[src/rtl/lfsr_frame_collector_pkg.sv]
// Shared definitions for the lighthouse LFSR frame collector: window width,
// candidate polynomials, FSM encoding and the LFSR feedback prediction helper.
package lfsr_frame_collector_pkg;

    localparam int LFSR_WIDTH = 17;
    localparam int CNT_WIDTH  = 6;

    localparam logic [LFSR_WIDTH-1:0] POLY_A_DEFAULT = 17'h1d258;
    localparam logic [LFSR_WIDTH-1:0] POLY_B_DEFAULT = 17'h17e04;

    typedef enum logic [2:0] {
        ST_IDLE    = 3'd0,
        ST_COLLECT = 3'd1,
        ST_CHECK   = 3'd2,
        ST_REQ     = 3'd3,
        ST_WAIT    = 3'd4
    } state_e;

    // Next LFSR output bit: parity of the window bits selected by the polynomial taps.
    function automatic logic lfsr_predict(input logic [LFSR_WIDTH-1:0] window,
                                          input logic [LFSR_WIDTH-1:0] poly);
        return ^(window & poly);
    endfunction

endpackage

[src/rtl/lfsr_frame_collector_predict.sv]
// Combinational next-bit predictor for one candidate polynomial.
module lfsr_frame_collector_predict
    import lfsr_frame_collector_pkg::*;
(
    input  logic [LFSR_WIDTH-1:0] window,
    input  logic [LFSR_WIDTH-1:0] poly,
    output logic                  pred
);

    assign pred = lfsr_predict(window, poly);

endmodule

[src/rtl/lfsr_frame_collector.sv]
// Collects a 17-bit LFSR window from the demodulated sweep bitstream, identifies
// the generating polynomial and hands {data, polynomial} to the offset search stage.
module lfsr_frame_collector
    import lfsr_frame_collector_pkg::*;
#(
    parameter logic [LFSR_WIDTH-1:0] POLY_A      = POLY_A_DEFAULT,
    parameter logic [LFSR_WIDTH-1:0] POLY_B      = POLY_B_DEFAULT,
    parameter int                    CHECK_BITS  = 16,
    parameter int                    ACK_TIMEOUT = 1024
) (
    input  logic                  clk_96MHz,
    input  logic                  reset_n,
    input  logic                  envelope,
    input  logic                  bit_valid,
    input  logic                  bit_value,
    input  logic                  finder_ready,
    output logic                  finder_enable,
    output logic [LFSR_WIDTH-1:0] data,
    output logic [LFSR_WIDTH-1:0] polynomial,
    output logic                  poly_id,
    output logic                  frame_error
);

    localparam int                   TO_WIDTH     = $clog2(ACK_TIMEOUT + 1);
    localparam logic [CNT_WIDTH-1:0] CNT_MAX      = {CNT_WIDTH{1'b1}};
    localparam logic [CNT_WIDTH-1:0] COLLECT_LAST = CNT_WIDTH'(LFSR_WIDTH - 1);
    localparam logic [CNT_WIDTH-1:0] CHECK_LAST   = CNT_WIDTH'(CHECK_BITS);
    localparam logic [TO_WIDTH-1:0]  TO_LAST      = TO_WIDTH'(ACK_TIMEOUT - 1);

    state_e                state_r, state_nxt_s;
    logic [LFSR_WIDTH-1:0] window_r, window_nxt_s;
    logic [CNT_WIDTH-1:0]  bit_cnt_r;
    logic [TO_WIDTH-1:0]   to_cnt_r;
    logic                  match_a_r, match_b_r, envelope_d_r;
    logic                  pred_a_s, pred_b_s, bit_acc_s;
    logic                  start_s, err_s, latch_data_s, latch_poly_s;
    logic                  finder_enable_r, poly_id_r, frame_error_r;
    logic [LFSR_WIDTH-1:0] data_r, polynomial_r;

    lfsr_frame_collector_predict u_pred_a (.window(window_r), .poly(POLY_A), .pred(pred_a_s));
    lfsr_frame_collector_predict u_pred_b (.window(window_r), .poly(POLY_B), .pred(pred_b_s));

    assign bit_acc_s    = bit_valid && envelope && ((state_r == ST_COLLECT) || (state_r == ST_CHECK));
    assign window_nxt_s = {window_r[LFSR_WIDTH-2:0], bit_value};

    // State register.
    always_ff @(posedge clk_96MHz or negedge reset_n) begin
        if (!reset_n) begin
            state_r <= ST_IDLE;
        end else begin
            state_r <= state_nxt_s;
        end
    end

    // Next-state decode; an envelope drop takes priority over any bit in the same cycle.
    always_comb begin
        state_nxt_s  = state_r;
        start_s      = 1'b0;
        err_s        = 1'b0;
        latch_data_s = 1'b0;
        latch_poly_s = 1'b0;
        case (state_r)
            ST_IDLE: begin
                if (envelope && !envelope_d_r) begin
                    state_nxt_s = ST_COLLECT;
                    start_s     = 1'b1;
                end else begin
                    state_nxt_s = ST_IDLE;
                end
            end
            ST_COLLECT: begin
                if (!envelope) begin
                    state_nxt_s = ST_IDLE;
                    err_s       = 1'b1;
                end else if (bit_acc_s && (bit_cnt_r == COLLECT_LAST)) begin
                    latch_data_s = 1'b1;
                    if (window_nxt_s == {LFSR_WIDTH{1'b0}}) begin
                        state_nxt_s = ST_IDLE;
                        err_s       = 1'b1;
                    end else begin
                        state_nxt_s = ST_CHECK;
                    end
                end else begin
                    state_nxt_s = ST_COLLECT;
                end
            end
            ST_CHECK: begin
                if (!envelope || (!match_a_r && !match_b_r)) begin
                    state_nxt_s = ST_IDLE;
                    err_s       = 1'b1;
                end else if (bit_cnt_r == CHECK_LAST) begin
                    if (match_a_r ^ match_b_r) begin
                        state_nxt_s  = ST_REQ;
                        latch_poly_s = 1'b1;
                    end else begin
                        state_nxt_s = ST_IDLE;
                        err_s       = 1'b1;
                    end
                end else begin
                    state_nxt_s = ST_CHECK;
                end
            end
            ST_REQ: begin
                if (!finder_ready) begin
                    state_nxt_s = ST_WAIT;
                end else if (to_cnt_r == TO_LAST) begin
                    state_nxt_s = ST_IDLE;
                    err_s       = 1'b1;
                end else begin
                    state_nxt_s = ST_REQ;
                end
            end
            ST_WAIT: begin
                if (finder_ready) begin
                    state_nxt_s = ST_IDLE;
                end else if (to_cnt_r == TO_LAST) begin
                    state_nxt_s = ST_IDLE;
                    err_s       = 1'b1;
                end else begin
                    state_nxt_s = ST_WAIT;
                end
            end
            default: begin
                state_nxt_s = ST_IDLE;
            end
        endcase
    end

    // Window, counters and match flags; counters restart on every state change.
    always_ff @(posedge clk_96MHz or negedge reset_n) begin
        if (!reset_n) begin
            envelope_d_r <= 1'b0;
            window_r     <= {LFSR_WIDTH{1'b0}};
            bit_cnt_r    <= {CNT_WIDTH{1'b0}};
            to_cnt_r     <= {TO_WIDTH{1'b0}};
            match_a_r    <= 1'b0;
            match_b_r    <= 1'b0;
        end else begin
            envelope_d_r <= envelope;
            if (start_s) begin
                window_r <= {LFSR_WIDTH{1'b0}};
            end else if (bit_acc_s) begin
                window_r <= window_nxt_s;
            end else begin
                window_r <= window_r;
            end
            if (state_nxt_s != state_r) begin
                bit_cnt_r <= {CNT_WIDTH{1'b0}};
                to_cnt_r  <= {TO_WIDTH{1'b0}};
            end else begin
                if (bit_acc_s && (bit_cnt_r != CNT_MAX)) begin
                    bit_cnt_r <= bit_cnt_r + 6'd1;
                end else begin
                    bit_cnt_r <= bit_cnt_r;
                end
                if ((state_r == ST_REQ) || (state_r == ST_WAIT)) begin
                    to_cnt_r <= to_cnt_r + TO_WIDTH'(1);
                end else begin
                    to_cnt_r <= to_cnt_r;
                end
            end
            if (start_s) begin
                match_a_r <= 1'b1;
                match_b_r <= 1'b1;
            end else if ((state_r == ST_CHECK) && bit_acc_s && (bit_cnt_r < CHECK_LAST)) begin
                match_a_r <= match_a_r && (bit_value == pred_a_s);
                match_b_r <= match_b_r && (bit_value == pred_b_s);
            end else begin
                match_a_r <= match_a_r;
                match_b_r <= match_b_r;
            end
        end
    end

    // Registered outputs toward the offset search stage.
    always_ff @(posedge clk_96MHz or negedge reset_n) begin
        if (!reset_n) begin
            finder_enable_r <= 1'b0;
            frame_error_r   <= 1'b0;
            data_r          <= {LFSR_WIDTH{1'b0}};
            polynomial_r    <= {LFSR_WIDTH{1'b0}};
            poly_id_r       <= 1'b0;
        end else begin
            finder_enable_r <= (state_nxt_s == ST_REQ) || (state_nxt_s == ST_WAIT);
            frame_error_r   <= err_s;
            if (latch_data_s) begin
                data_r <= window_nxt_s;
            end else begin
                data_r <= data_r;
            end
            if (latch_poly_s) begin
                polynomial_r <= match_b_r ? POLY_B : POLY_A;
                poly_id_r    <= match_b_r;
            end else begin
                polynomial_r <= polynomial_r;
                poly_id_r    <= poly_id_r;
            end
        end
    end

    assign finder_enable = finder_enable_r;
    assign frame_error   = frame_error_r;
    assign data          = data_r;
    assign polynomial    = polynomial_r;
    assign poly_id       = poly_id_r;

endmodule

[config.mk]
export PLATFORM = ihp-sg13g2
export DESIGN_NAME = lfsr_frame_collector
export DESIGN_NICKNAME = d
export VERILOG_FILES = /design/src/rtl/lfsr_frame_collector_pkg.sv /design/src/rtl/lfsr_frame_collector_predict.sv /design/src/rtl/lfsr_frame_collector.sv
export SDC_FILE = /design/constraint.sdc
export NUM_CORES = 1
export LEC_CHECK = 0
export ABC_AREA = 1
export BUFFER_PORTS_ARGS = -buffer_cell sg13g2_buf_4
export CAP_MARGIN = 10
export CORE_MARGIN = 30
export CORE_UTILIZATION = 35
export CTS_CLUSTER_SIZE = 7
export DETAILED_ROUTE_END_ITERATION = 7
export GPL_TIMING_DRIVEN = 0
export PLACE_DENSITY = 0.64
export SYNTH_ARGS = -nofsm -noshare
export SYNTH_HDL_FRONTEND = slang
export SYNTH_SLANG_ARGS = --single-unit
[constraint.sdc]
create_clock -name clk_96MHz -period 1.3 [get_ports clk_96MHz]
set_input_delay 0.195 -clock clk_96MHz [delete_from_list [all_inputs] [get_ports clk_96MHz]]
set_output_delay 0.195 -clock clk_96MHz [all_outputs]
set_load 0.05 [all_outputs]
Word level (Yosys, flattened, before mapping)
Index checks and enable logic that the tools add are counted.
{"block": "op_classes", "n_addsub": 2, "n_lt_le_gt_ge": 1, "eq_ne": 12, "muxes": 42, "bitwise": 1, "n_reduce_logical": 26}
{"operator": "2-to-1 mux 17 bit", "count": 2}
{"operator": "XOR reduction 17 bit", "count": 2}
{"operator": "2-to-1 mux 1 bit", "count": 23}
{"operator": "2-to-1 mux 11 bit", "count": 2}
{"operator": "2-to-1 mux 3 bit", "count": 7}
{"operator": "logical NOT 17 bit", "count": 1}
{"operator": "2-to-1 mux 16 bit", "count": 1}
{"operator": "case mux 3 bit (5 select lines)", "count": 1}
{"operator": "2-to-1 mux 6 bit", "count": 2}
{"operator": "adder 11 x 1 -> 11 bit (second input constant)", "count": 1}
{"operator": "equality test 11 x 10 -> 1 bit (second input constant)", "count": 1}
{"operator": "logical AND 1 bit", "count": 10}
{"operator": "equality test 3 x 2 -> 1 bit (second input constant)", "count": 3}
{"operator": "nonzero test 2 bit", "count": 4}
{"operator": "adder 6 x 1 -> 6 bit (second input constant)", "count": 1}
{"operator": "equality test 3 bit (second input constant)", "count": 2}
{"operator": "equality test 6 x 5 -> 1 bit (second input constant)", "count": 1}
{"operator": "< comparator 6 x 5 -> 1 bit (second input constant)", "count": 1}
{"operator": "2-to-1 mux 2 bit", "count": 3}
{"operator": "!= test 6 bit (second input constant)", "count": 1}
{"operator": "logical NOT 1 bit", "count": 4}
{"operator": "logical OR 1 bit", "count": 4}
{"operator": "case mux 1 bit (4 select lines)", "count": 1}
{"operator": "equality test 3 x 1 -> 1 bit (second input constant)", "count": 1}
{"operator": "other kinds (4)", "count": 5}
{"block": "totals", "ff_bits": 77, "input_bits": 6, "output_inout_bits": 37, "word_cells": 96}

Depth between registers and ports, before layout
Gate-level depths: netlist of the first run.
{"block": "logic_depth", "ltp_word": 9, "mapped_depth": 12, "ltp_nobuf": 10}

Modules after synthesis
Synthesis of the first run repeated with hierarchy kept, for this count alone.
{"block": "unflattened", "cells_unflattened": 428, "hier_area_um2": 6452.0}
{"module": "lfsr_frame_collector", "n_inst": 1, "cells_each": 328, "area_each_um2": 5363.4, "seq_area_each_um2": 3037.3}
{"module": "lfsr_frame_collector_predict", "n_inst": 2, "cells_each": 50, "area_each_um2": 544.3, "seq_area_each_um2": 0.0}

Worst setup path after synthesis of the first run
OpenSTA, ideal clock, no wires.
{"block": "synth_path", "kind": "reg-to-reg", "startpoint": "register to_cnt_r[6]", "endpoint": "register to_cnt_r[8]", "setup_time_ns": 0.118, "arrival_ns": 1.070, "t_required_ns": 1.182, "path_slack_ns": 0.112, "stages_incl_launch_ff": 12, "path_buffers": 2, "synth_period_minus_slack_ns": 1.188, "cell_sequence": "dfrbpq_1 nand2_1 nor2_1 nand3_1 nand2_1 nand2_1 nor2_1 nand3_1 nand3_1 buf_2 buf_8 nor2b_1"}
{"block": "synth_via", "elab_chain_cells": 6, "word_cells_on_any_way": 11, "classes_between": "1 x add/sub; 2 x eq/ne; 7 x mux; 1 x reduce/logical"}
{"element": "start: declaration", "line_no": "lfsr_frame_collector.sv:33", "rtl": "logic [TO_WIDTH-1:0] to_cnt_r;"}
{"element": "start signal: assignment", "line_no": "lfsr_frame_collector.sv:135", "rtl": "to_cnt_r <= {TO_WIDTH{1'b0}};"}
{"element": "start signal: assignment", "line_no": "lfsr_frame_collector.sv:149", "rtl": "to_cnt_r <= {TO_WIDTH{1'b0}};"}
{"element": "start signal: assignment", "line_no": "lfsr_frame_collector.sv:157", "rtl": "to_cnt_r <= to_cnt_r + TO_WIDTH'(1);"}
{"element": "equality test 11 x 10 -> 1 bit", "line_no": "lfsr_frame_collector.sv:106, lfsr_frame_collector.sv:116"}
{"element": "2-to-1 mux 2 bit or 2-to-1 mux 3 bit (tied branches)", "line_no": "lfsr_frame_collector.sv:106, lfsr_frame_collector.sv:116"}
{"element": "2-to-1 mux 3 bit (on tied branches)", "line_no": "lfsr_frame_collector.sv:104, lfsr_frame_collector.sv:114"}
{"element": "case mux 3 bit (5 select lines)", "line_no": "lfsr_frame_collector.sv:62", "rtl": "case (state_r)"}
{"element": "!= test 3 bit", "line_no": "lfsr_frame_collector.sv:147", "rtl": "if (state_nxt_s != state_r) begin"}
{"element": "2-to-1 mux 11 bit or nonzero test 2 bit (tied branches)"}
Parallel ways exist; a longest one is shown, timed or not. The select of a mux whose other input is x is not followed.
A chain may end at the register's enable or synchronous reset.

Worst setup path in the final report of the first run
{"block": "layout_path", "startpoint": "register state_r[0]", "endpoint": "register bit_cnt_r[3]"}
{"block": "layout_via", "elab_chain_cells": 9, "word_cells_on_any_way": 15, "classes_between": "5 x eq/ne; 4 x mux; 6 x reduce/logical"}
{"element": "start: declaration", "line_no": "lfsr_frame_collector.sv:30", "rtl": "state_e state_r, state_nxt_s;"}
{"element": "start signal: assignment", "line_no": "lfsr_frame_collector.sv:51", "rtl": "state_r <= state_nxt_s;"}
{"element": "equality test 3 x 1 -> 1 bit or equality test 3 x 2 -> 1 bit (tied branches)", "line_no": "lfsr_frame_collector.sv:43, lfsr_frame_collector.sv:62"}
{"element": "logical OR 1 bit", "line_no": "lfsr_frame_collector.sv:43", "rtl": "assign bit_acc_s = bit_valid && envelope && ((state_r == ST_COLLECT) || (state_r == ST_CHECK));"}
{"element": "logical AND 1 bit", "line_no": "lfsr_frame_collector.sv:43"}
{"element": "logical AND 1 bit", "line_no": "lfsr_frame_collector.sv:75", "rtl": "end else if (bit_acc_s && (bit_cnt_r == COLLECT_LAST)) begin"}
{"element": "2-to-1 mux 3 bit", "line_no": "lfsr_frame_collector.sv:75"}
{"element": "2-to-1 mux 3 bit", "line_no": "lfsr_frame_collector.sv:72", "rtl": "if (!envelope) begin"}
{"element": "case mux 3 bit (5 select lines)", "line_no": "lfsr_frame_collector.sv:62"}
{"element": "!= test 3 bit", "line_no": "lfsr_frame_collector.sv:147"}
{"element": "2-to-1 mux 6 bit or nonzero test 2 bit (tied branches)"}
{"element": "end signal: assignment", "line_no": "lfsr_frame_collector.sv:148", "rtl": "bit_cnt_r <= {CNT_WIDTH{1'b0}};"}
{"element": "end signal: assignment", "line_no": "lfsr_frame_collector.sv:152", "rtl": "bit_cnt_r <= bit_cnt_r + 6'd1;"}
{"element": "end signal: assignment", "line_no": "lfsr_frame_collector.sv:154", "rtl": "bit_cnt_r <= bit_cnt_r;"}
{"element": "end: declaration", "line_no": "lfsr_frame_collector.sv:32", "rtl": "logic [CNT_WIDTH-1:0] bit_cnt_r;"}
Parallel ways exist; a longest one is shown, timed or not.

==> results.sh, run 1 <==
export IMPL_yosys_area_top_type_share_pct=55.1
export IMPL_dp_hpwl_mm=8.08
export IMPL_clk_latency_ns=0.34
export IMPL_startpoint_type="flip-flop"
export IMPL_via_count=2600
export IMPL_drt_pass1_iterations=4
export IMPL_vias_per_cell=5.51
export IMPL_drtAntennaViolNets=0
export IMPL_clock_fmax_mhz=769
export IMPL_dp_cells=412
export IMPL_nFillCells=944
export IMPL_area_growth_pct=30.8
export IMPL_worstPathMaxFanout=8
export IMPL_layout_area_seq_um2=3060
export IMPL_grt_pass1_vias=2685
export IMPL_core_um2=15600
export IMPL_yosysMostFrequentCell="dfrbpq_1"
export IMPL_grt_overflow=0
export IMPL_final_nets=478
export IMPL_wl_mm=11.2
export IMPL_cts_buffers=17
export IMPL_grt_use_total_pct=4.50
export IMPL_clockRootBuffer="buf_4"
export IMPL_hp_class="primary input to flip-flop"
export IMPL_yosysTopAreaCell="dfrbpq_1"
export IMPL_yosysSeqAreaShare_pct=55.1
export IMPL_antenna_found_initial=0
export IMPL_final_hold_viol_count=0
export IMPL_grt_pass1_wl_mm=17.2
export IMPL_yosys_cell_types_count=22
export IMPL_drc=0
export IMPL_drv_slew=0
export IMPL_route_metal4_wl_um=260
export IMPL_endpoint_kind="flip-flop"
export IMPL_grt_setup_unrepaired="yes"
export IMPL_wire_per_inst_um=23.6
export IMPL_gp_congestion=0.492
export IMPL_synth_seq_cells=62
export IMPL_p_leak_nw=565
export IMPL_cts_tree="done"
export IMPL_path_cells="nor2_2, nand2_2, nor2_2, nand2_1, a21oi_1, nand2_2, nor2b_2, nand3_1, buf_4, buf_8, buf_16, nor2b_1"
export IMPL_critical_path_max_stage_delay_ns=0.21
export IMPL_yosysWarnings=1
export IMPL_drive_above_1_share_pct=26.5
export IMPL_wl_metal2_mm=6.44
export IMPL_yosys_top_cells_count="62 x dfrbpq_1, 43 x nor2_1, 40 x nand2_1"
export IMPL_ir_drop_mv=11.7
export IMPL_drt_iter0_drc=94
export IMPL_wl_metal3_mm=4.45
export IMPL_netlist_area_um2=5510
export IMPL_clk_pin_slew_ns=0.03
export IMPL_final_setup_skew_ns=0.00437
export IMPL_diodes=0
export IMPL_worst_slack_ns=-0.000682
export IMPL_multi_input_area_um2=2150
export IMPL_max_slew_margin_rel_pct=90.5
export IMPL_required_ns=1.52
export IMPL_finalCritPeriodShare_pct=100
export IMPL_netlist_instances=352
export IMPL_worstSetupPathType="flip-flop to flip-flop"
export IMPL_syn_avg_cell_area_um2=15.6
export IMPL_powerDensity_nw_per_um2=618
export IMPL_port_buffers=37
export IMPL_synth_area_leaders="dfrbpq_1 55%, xnor2_1 5.8%, nand3_1 5.8%"
export IMPL_num_rows=33
export IMPL_boundaryPins=43
export IMPL_grt_max_degree=17
export IMPL_drv_fanout=1
export IMPL_slowest_stage="dfrbpq_1"
export IMPL_initial_core_util_pct=35.4
export IMPL_critPathTopFamily="simple AND/OR/NAND/NOR gates"
export IMPL_tns_ns=-0.000682
export IMPL_cts_sinks=62
export IMPL_die_area_um2=34400
export IMPL_die_x_um=185
export IMPL_setup_viol=1
export IMPL_cts_buffer_depth=2
export IMPL_violations="fanout limit, setup timing"
export IMPL_htreeDepth=4
export IMPL_crit_buf_inv=3
export IMPL_fin_cells=472
export IMPL_cp_arrival_ns=1.52
export IMPL_period_minus_slack_ns=1.30
export IMPL_nWellTaps=0
export IMPL_drv_cap=0
export IMPL_worstMarginPinSlew_ns=0.238
export IMPL_die_h_um=185
export IMPL_synth_ff_type="dfrbpq_1"
export IMPL_status="complete, but fails checks"
## where the power goes
part	switching (mW)	total [mW]	internal (mW)
clock	0.545	1.48	0.931
sequential	0.0209	2.64	2.62
combinational	0.197	0.334	0.137
## cell type report
type	instances	area share, %
clock inverter	2	0.151
tie	5	0.504
sequential	62	42.5
clock buffer	17	5.44
multi-input combinational	224	29.9
inverter	41	3.40
timing repair buffer	97	15.1
buffer	24	3.05
## sequential cells by signal, summed over array words and instances, names as in the netlist
| register | flops |
|---|---|
| data | 17 |
| frame_error | 1 |
| polynomial | 3 |
| match_b_r | 1 |
| bit_cnt_r | 6 |
| finder_enable | 1 |
| state_r | 3 |
| match_a_r | 1 |
| envelope_d_r | 1 |
| window_r | 17 |
| to_cnt_r | 11 |
## worst reg2reg max path, stage delays in order (launching register included)
cell      delay (ns)
dfrbpq_1        0.21
nor2_2          0.10
nand2_2         0.08
nor2_2          0.09
nand2_1         0.08
a21oi_1         0.09
nand2_2         0.07
nor2b_2         0.06
nand3_1         0.10
buf_4           0.10
buf_8           0.08
buf_16          0.07
nor2b_1         0.05
## final timing paths
path                       slack (ns)  startpoint           end  cells after the start
hold / removal                   0.04   bit_value   window_r[0]                      3
max in group asynchronous        0.50     reset_n  window_r[10]                      4
min in group asynchronous        0.21     reset_n   to_cnt_r[2]                      2
setup reg to reg              -0.0007  state_r[0]  bit_cnt_r[3]                     12
setup / recovery              -0.0007  state_r[0]  bit_cnt_r[3]                     12
hold reg to reg                  0.30   match_a_r     match_a_r                      2
## what timing repair did
| item | CTS | global route |
|---|---|---|
| hold endpoints to repair | 1 | 0 |
| setup buffers | 26 | 19 |
| setup endpoints to repair | 40 | 43 |
| hold buffers | 1 | 0 |
| pin swaps | 11 | 10 |
| gates resized for setup | 44 | 33 |
## through the flow
step	power [mW]	setup WS, ns	utilization (%)	hold slack [ns]	area, µm²
final	4.46	-0.000682	46.3	0.0424	7210
after detailed placement	2.94	-0.417	39.9	0.292	6210
after global routing	4.60	-0.106	46.3	0.0165	7210
after global placement	2.92	-0.179	39.0	0.284	6070
after floorplan	2.82	0.112	-	0.227	5540
after CTS	4.47	-0.0107	44.6	0.0277	6950
## cells by family (layout without fill, tap and decap cells)
family | Yosys count | count (layout) | synth area share (%)
and+or+nand+nor | 148 | 148 | 21.9
AOI/OAI and AO/OA | 50 | 50 | 8.30
muxes | 1 | 1 | 0.329
buffers and inverters | 65 | 181 | 7.61
other | 1 | 5 | 0.132
DFF | 62 | 62 | 55.1
xor gates and xnor gates | 25 | 25 | 6.59
## per-layer routing
layer	share of wire, %	GRT usage, %
Metal4	2.3	0
Metal2	58	11.7
Metal5	0	0
Metal3	40	6.85
## cells in the final DEF, fill, tap and decap left out, drive strengths merged
| cell type | count |
|---|---|
| inv | 43 |
| nor4 | 2 |
| nand3 | 35 |
| nand2b | 1 |
| nor2 | 43 |
| tielo | 5 |
| o21ai | 22 |
| buf | 137 |
| dlygate4sd3 | 1 |
| mux2 | 1 |
| xnor2 | 22 |
| nor2b | 23 |
| or2 | 1 |
| xor2 | 3 |
| nor3 | 3 |
| nand2 | 40 |
| a21o | 1 |
| dfrbpq | 62 |
| a21oi | 27 |
Note: power is estimated with default switching activity, not from simulation.
==> run 2: changes to the inputs <==
Settings changed: CORE_UTILIZATION 35 to 43, PLACE_DENSITY 0.64 to 0.72.
Clock period 1.3 ns to 1.67 ns, I/O delays scaled along.
==> run 2 against run 1 <==
  * The run ends with fanout limit unresolved
  * Total power shrank 24%
  * Flip-flop and latch count is the same
  * Final cell count shrank 7.8%
  * Critical endpoint is now bit_cnt_r[0]
  * Count of clock-buffer cells in the layout is the same
  * Via count shrank 6.4%
  * Sequential power shrank 22%
  * Combinational power shrank 37%
  * Critical path depth grew 1
  * Setup slack gained 0.18 ns
  * Clock skew is essentially flat
  * Fmax shrank 13%
==> results.sh, run 2 (synthesis gave the netlist of run 1 again) <==
export IMPL_cp_arrival_ns=1.70
export IMPL_clock_fmax_mhz=672
export IMPL_max_slew_margin_rel_pct=90.5
export IMPL_cts_buffers=17
export IMPL_required_ns=1.88
export IMPL_status="complete, but fails checks"
export IMPL_drc=0
export IMPL_cts_buffer_depth=2
export IMPL_htreeDepth=4
export IMPL_clockRootBuffer="buf_4"
export IMPL_ir_drop_mv=9.36
export IMPL_drive_above_1_share_pct=14.7
export IMPL_diodes=0
export IMPL_wl_mm=10.1
export IMPL_area_growth_pct=21.0
export IMPL_cp_startpoint="to_cnt_r[6]"
export IMPL_grt_max_degree=17
export IMPL_finalCritPeriodShare_pct=89.1
export IMPL_regToRegSetupSlack_ns=0.18
export IMPL_endpoint_kind="flip-flop"
export IMPL_die_h_um=173
export IMPL_fin_cells=435
export IMPL_cp_depth=13
export IMPL_num_rows=29
export IMPL_reg2reg_from="to_cnt_r[6]"
export IMPL_crit_end="bit_cnt_r[0]"
export IMPL_critical_path_max_stage_delay_ns=0.21
export IMPL_dp_cells=412
export IMPL_setup_viol=0
export IMPL_core_um2=12400
export IMPL_r2r_end="bit_cnt_r[0]"
export IMPL_die_x_um=173
export IMPL_initial_core_util_pct=44.5
export IMPL_nWellTaps=0
export IMPL_nFillCells=674
export IMPL_ff2ff_path_depth=13
export IMPL_drv_cap=0
export IMPL_critPathTopFamily="simple AND/OR/NAND/NOR gates"
export IMPL_startpoint_type="flip-flop"
export IMPL_worstMarginPinSlew_ns=0.239
export IMPL_worstPathMaxFanout=8
export IMPL_wire_per_inst_um=23.1
export IMPL_grt_setup_unrepaired="no"
export IMPL_drt_pass1_iterations=4
export IMPL_worstSetupPathType="flip-flop to flip-flop"
export IMPL_final_common_cell="dfrbpq_1"
export IMPL_boundaryPins=43
export IMPL_die_area_um2=30000
export IMPL_most_common_layout_cells="62 x dfrbpq_1, 43 x buf_1, 41 x inv_1, 41 x nor2_1"
export IMPL_cts_tree="done"
export IMPL_gp_congestion=0.489
export IMPL_route_metal4_wl_um=230
export IMPL_postCtsHoldBufs=0
export IMPL_multi_input_area_um2=2060
export IMPL_post_dp_cell_area_um2=6210
export IMPL_drt_iter0_drc=119
export IMPL_hp_class="primary input to flip-flop"
export IMPL_dp_hpwl_mm=7.92
export IMPL_p_leak_nw=397
export IMPL_via_count=2433
export IMPL_final_hold_viol_count=0
export IMPL_drv_slew=0
export IMPL_clk_latency_ns=0.33
export IMPL_grt_pass1_vias=2481
export IMPL_fin_area_um2=6660
export IMPL_vias_per_cell=5.59
export IMPL_powerDensity_nw_per_um2=509
export IMPL_grt_pass1_wl_mm=15.8
export IMPL_crit_buf_inv=4
export IMPL_grt_overflow=0
export IMPL_clk_pin_slew_ns=0.03
export IMPL_wl_metal2_mm=5.90
export IMPL_antenna_found_initial=0
export IMPL_period_minus_slack_ns=1.49
export IMPL_path_cells="nand2_1, nor2_2, nand3_1, buf_4, nand2_1, nand2_1, nor2_1, nand3_1, nand3_1, buf_2, buf_8, buf_2, nor2b_1"
export IMPL_grt_use_total_pct=4.58
export IMPL_slowest_stage="dfrbpq_1"
export IMPL_violations="fanout limit"
export IMPL_final_nets=441
export IMPL_layout_area_seq_um2=3040
export IMPL_wl_metal3_mm=3.92
export IMPL_final_setup_skew_ns=0.00401
export IMPL_drtAntennaViolNets=0
export IMPL_cts_sinks=62
export IMPL_fin_util_pct=53.9
export IMPL_drv_fanout=1
export IMPL_hold_depth=1
export IMPL_tns_ns=0
export IMPL_port_buffers=37
==> run 2: how the worst min path moves through the flow <==
stage	from	endpoint	slack, ns
2_1_floorplan	window_r[7]	window_r[8]	0.27
3_3_place_gp	window_r[7]	window_r[8]	0.28
3_5_place_dp	match_a_r	match_a_r	0.29
4_1_cts	envelope	envelope_d_r	0.02
5_1_grt	envelope	envelope_d_r	0.008
6_report	envelope	envelope_d_r	0.03
==> run 2: layout make-up <==
type	instances	share of cell area [%]
multi-input combinational	224	30.8
buffer	24	2.89
clock buffer	17	5.88
tie	5	0.545
clock inverter	2	0.163
inverter	41	3.40
timing repair buffer	60	10.7
sequential	62	45.6
==> run 2: layer usage <==
| metal | GRT usage, % | up-vias | share of wire, % |
|---|---|---|---|
| Metal5 | 0 | - | 0.070 |
| Metal4 | 0 | 2 | 2.3 |
| Metal3 | 6.77 | 34 | 39 |
| Metal1 | - | 1322 | - |
| Metal2 | 12.2 | 1075 | 59 |
==> run 2: power breakdown <==
part | switching, mW | total [mW] | internal (mW)
combinational | 0.139 | 0.211 | 0.0724
sequential | 0.0156 | 2.06 | 2.04
clock | 0.404 | 1.13 | 0.723
total | 0.559 | 3.39 | 2.84
==> run 2: worst register-to-register path, stage by stage (launching register included) <==
cell	delay, ns
dfrbpq_1	0.21
nand2_1	0.10
nor2_2	0.12
nand3_1	0.10
buf_4	0.10
nand2_1	0.07
nand2_1	0.06
nor2_1	0.08
nand3_1	0.08
nand3_1	0.06
buf_2	0.13
buf_8	0.10
buf_2	0.11
nor2b_1	0.05
==> run 2: per-stage QoR <==
step / total power [mW] / hold WS, ns / setup WS, ns
global placement: 2.27 / 0.282 / 0.189
detailed placement: 2.29 / 0.294 / -0.0360
CTS: 3.42 / 0.0154 / 0.0215
floorplan: 2.20 / 0.272 / 0.482
global route: 3.50 / 0.00790 / 0.0148
finish: 3.39 / 0.0311 / 0.182
==> run 2: what timing repair did <==
item	in CTS	in global routing
pin swaps	1	1
resized for setup	0	4
hold endpoints to repair	0	0
endpoints found under the setup margin	8	8
setup buffers	1	3
cloned	0	0
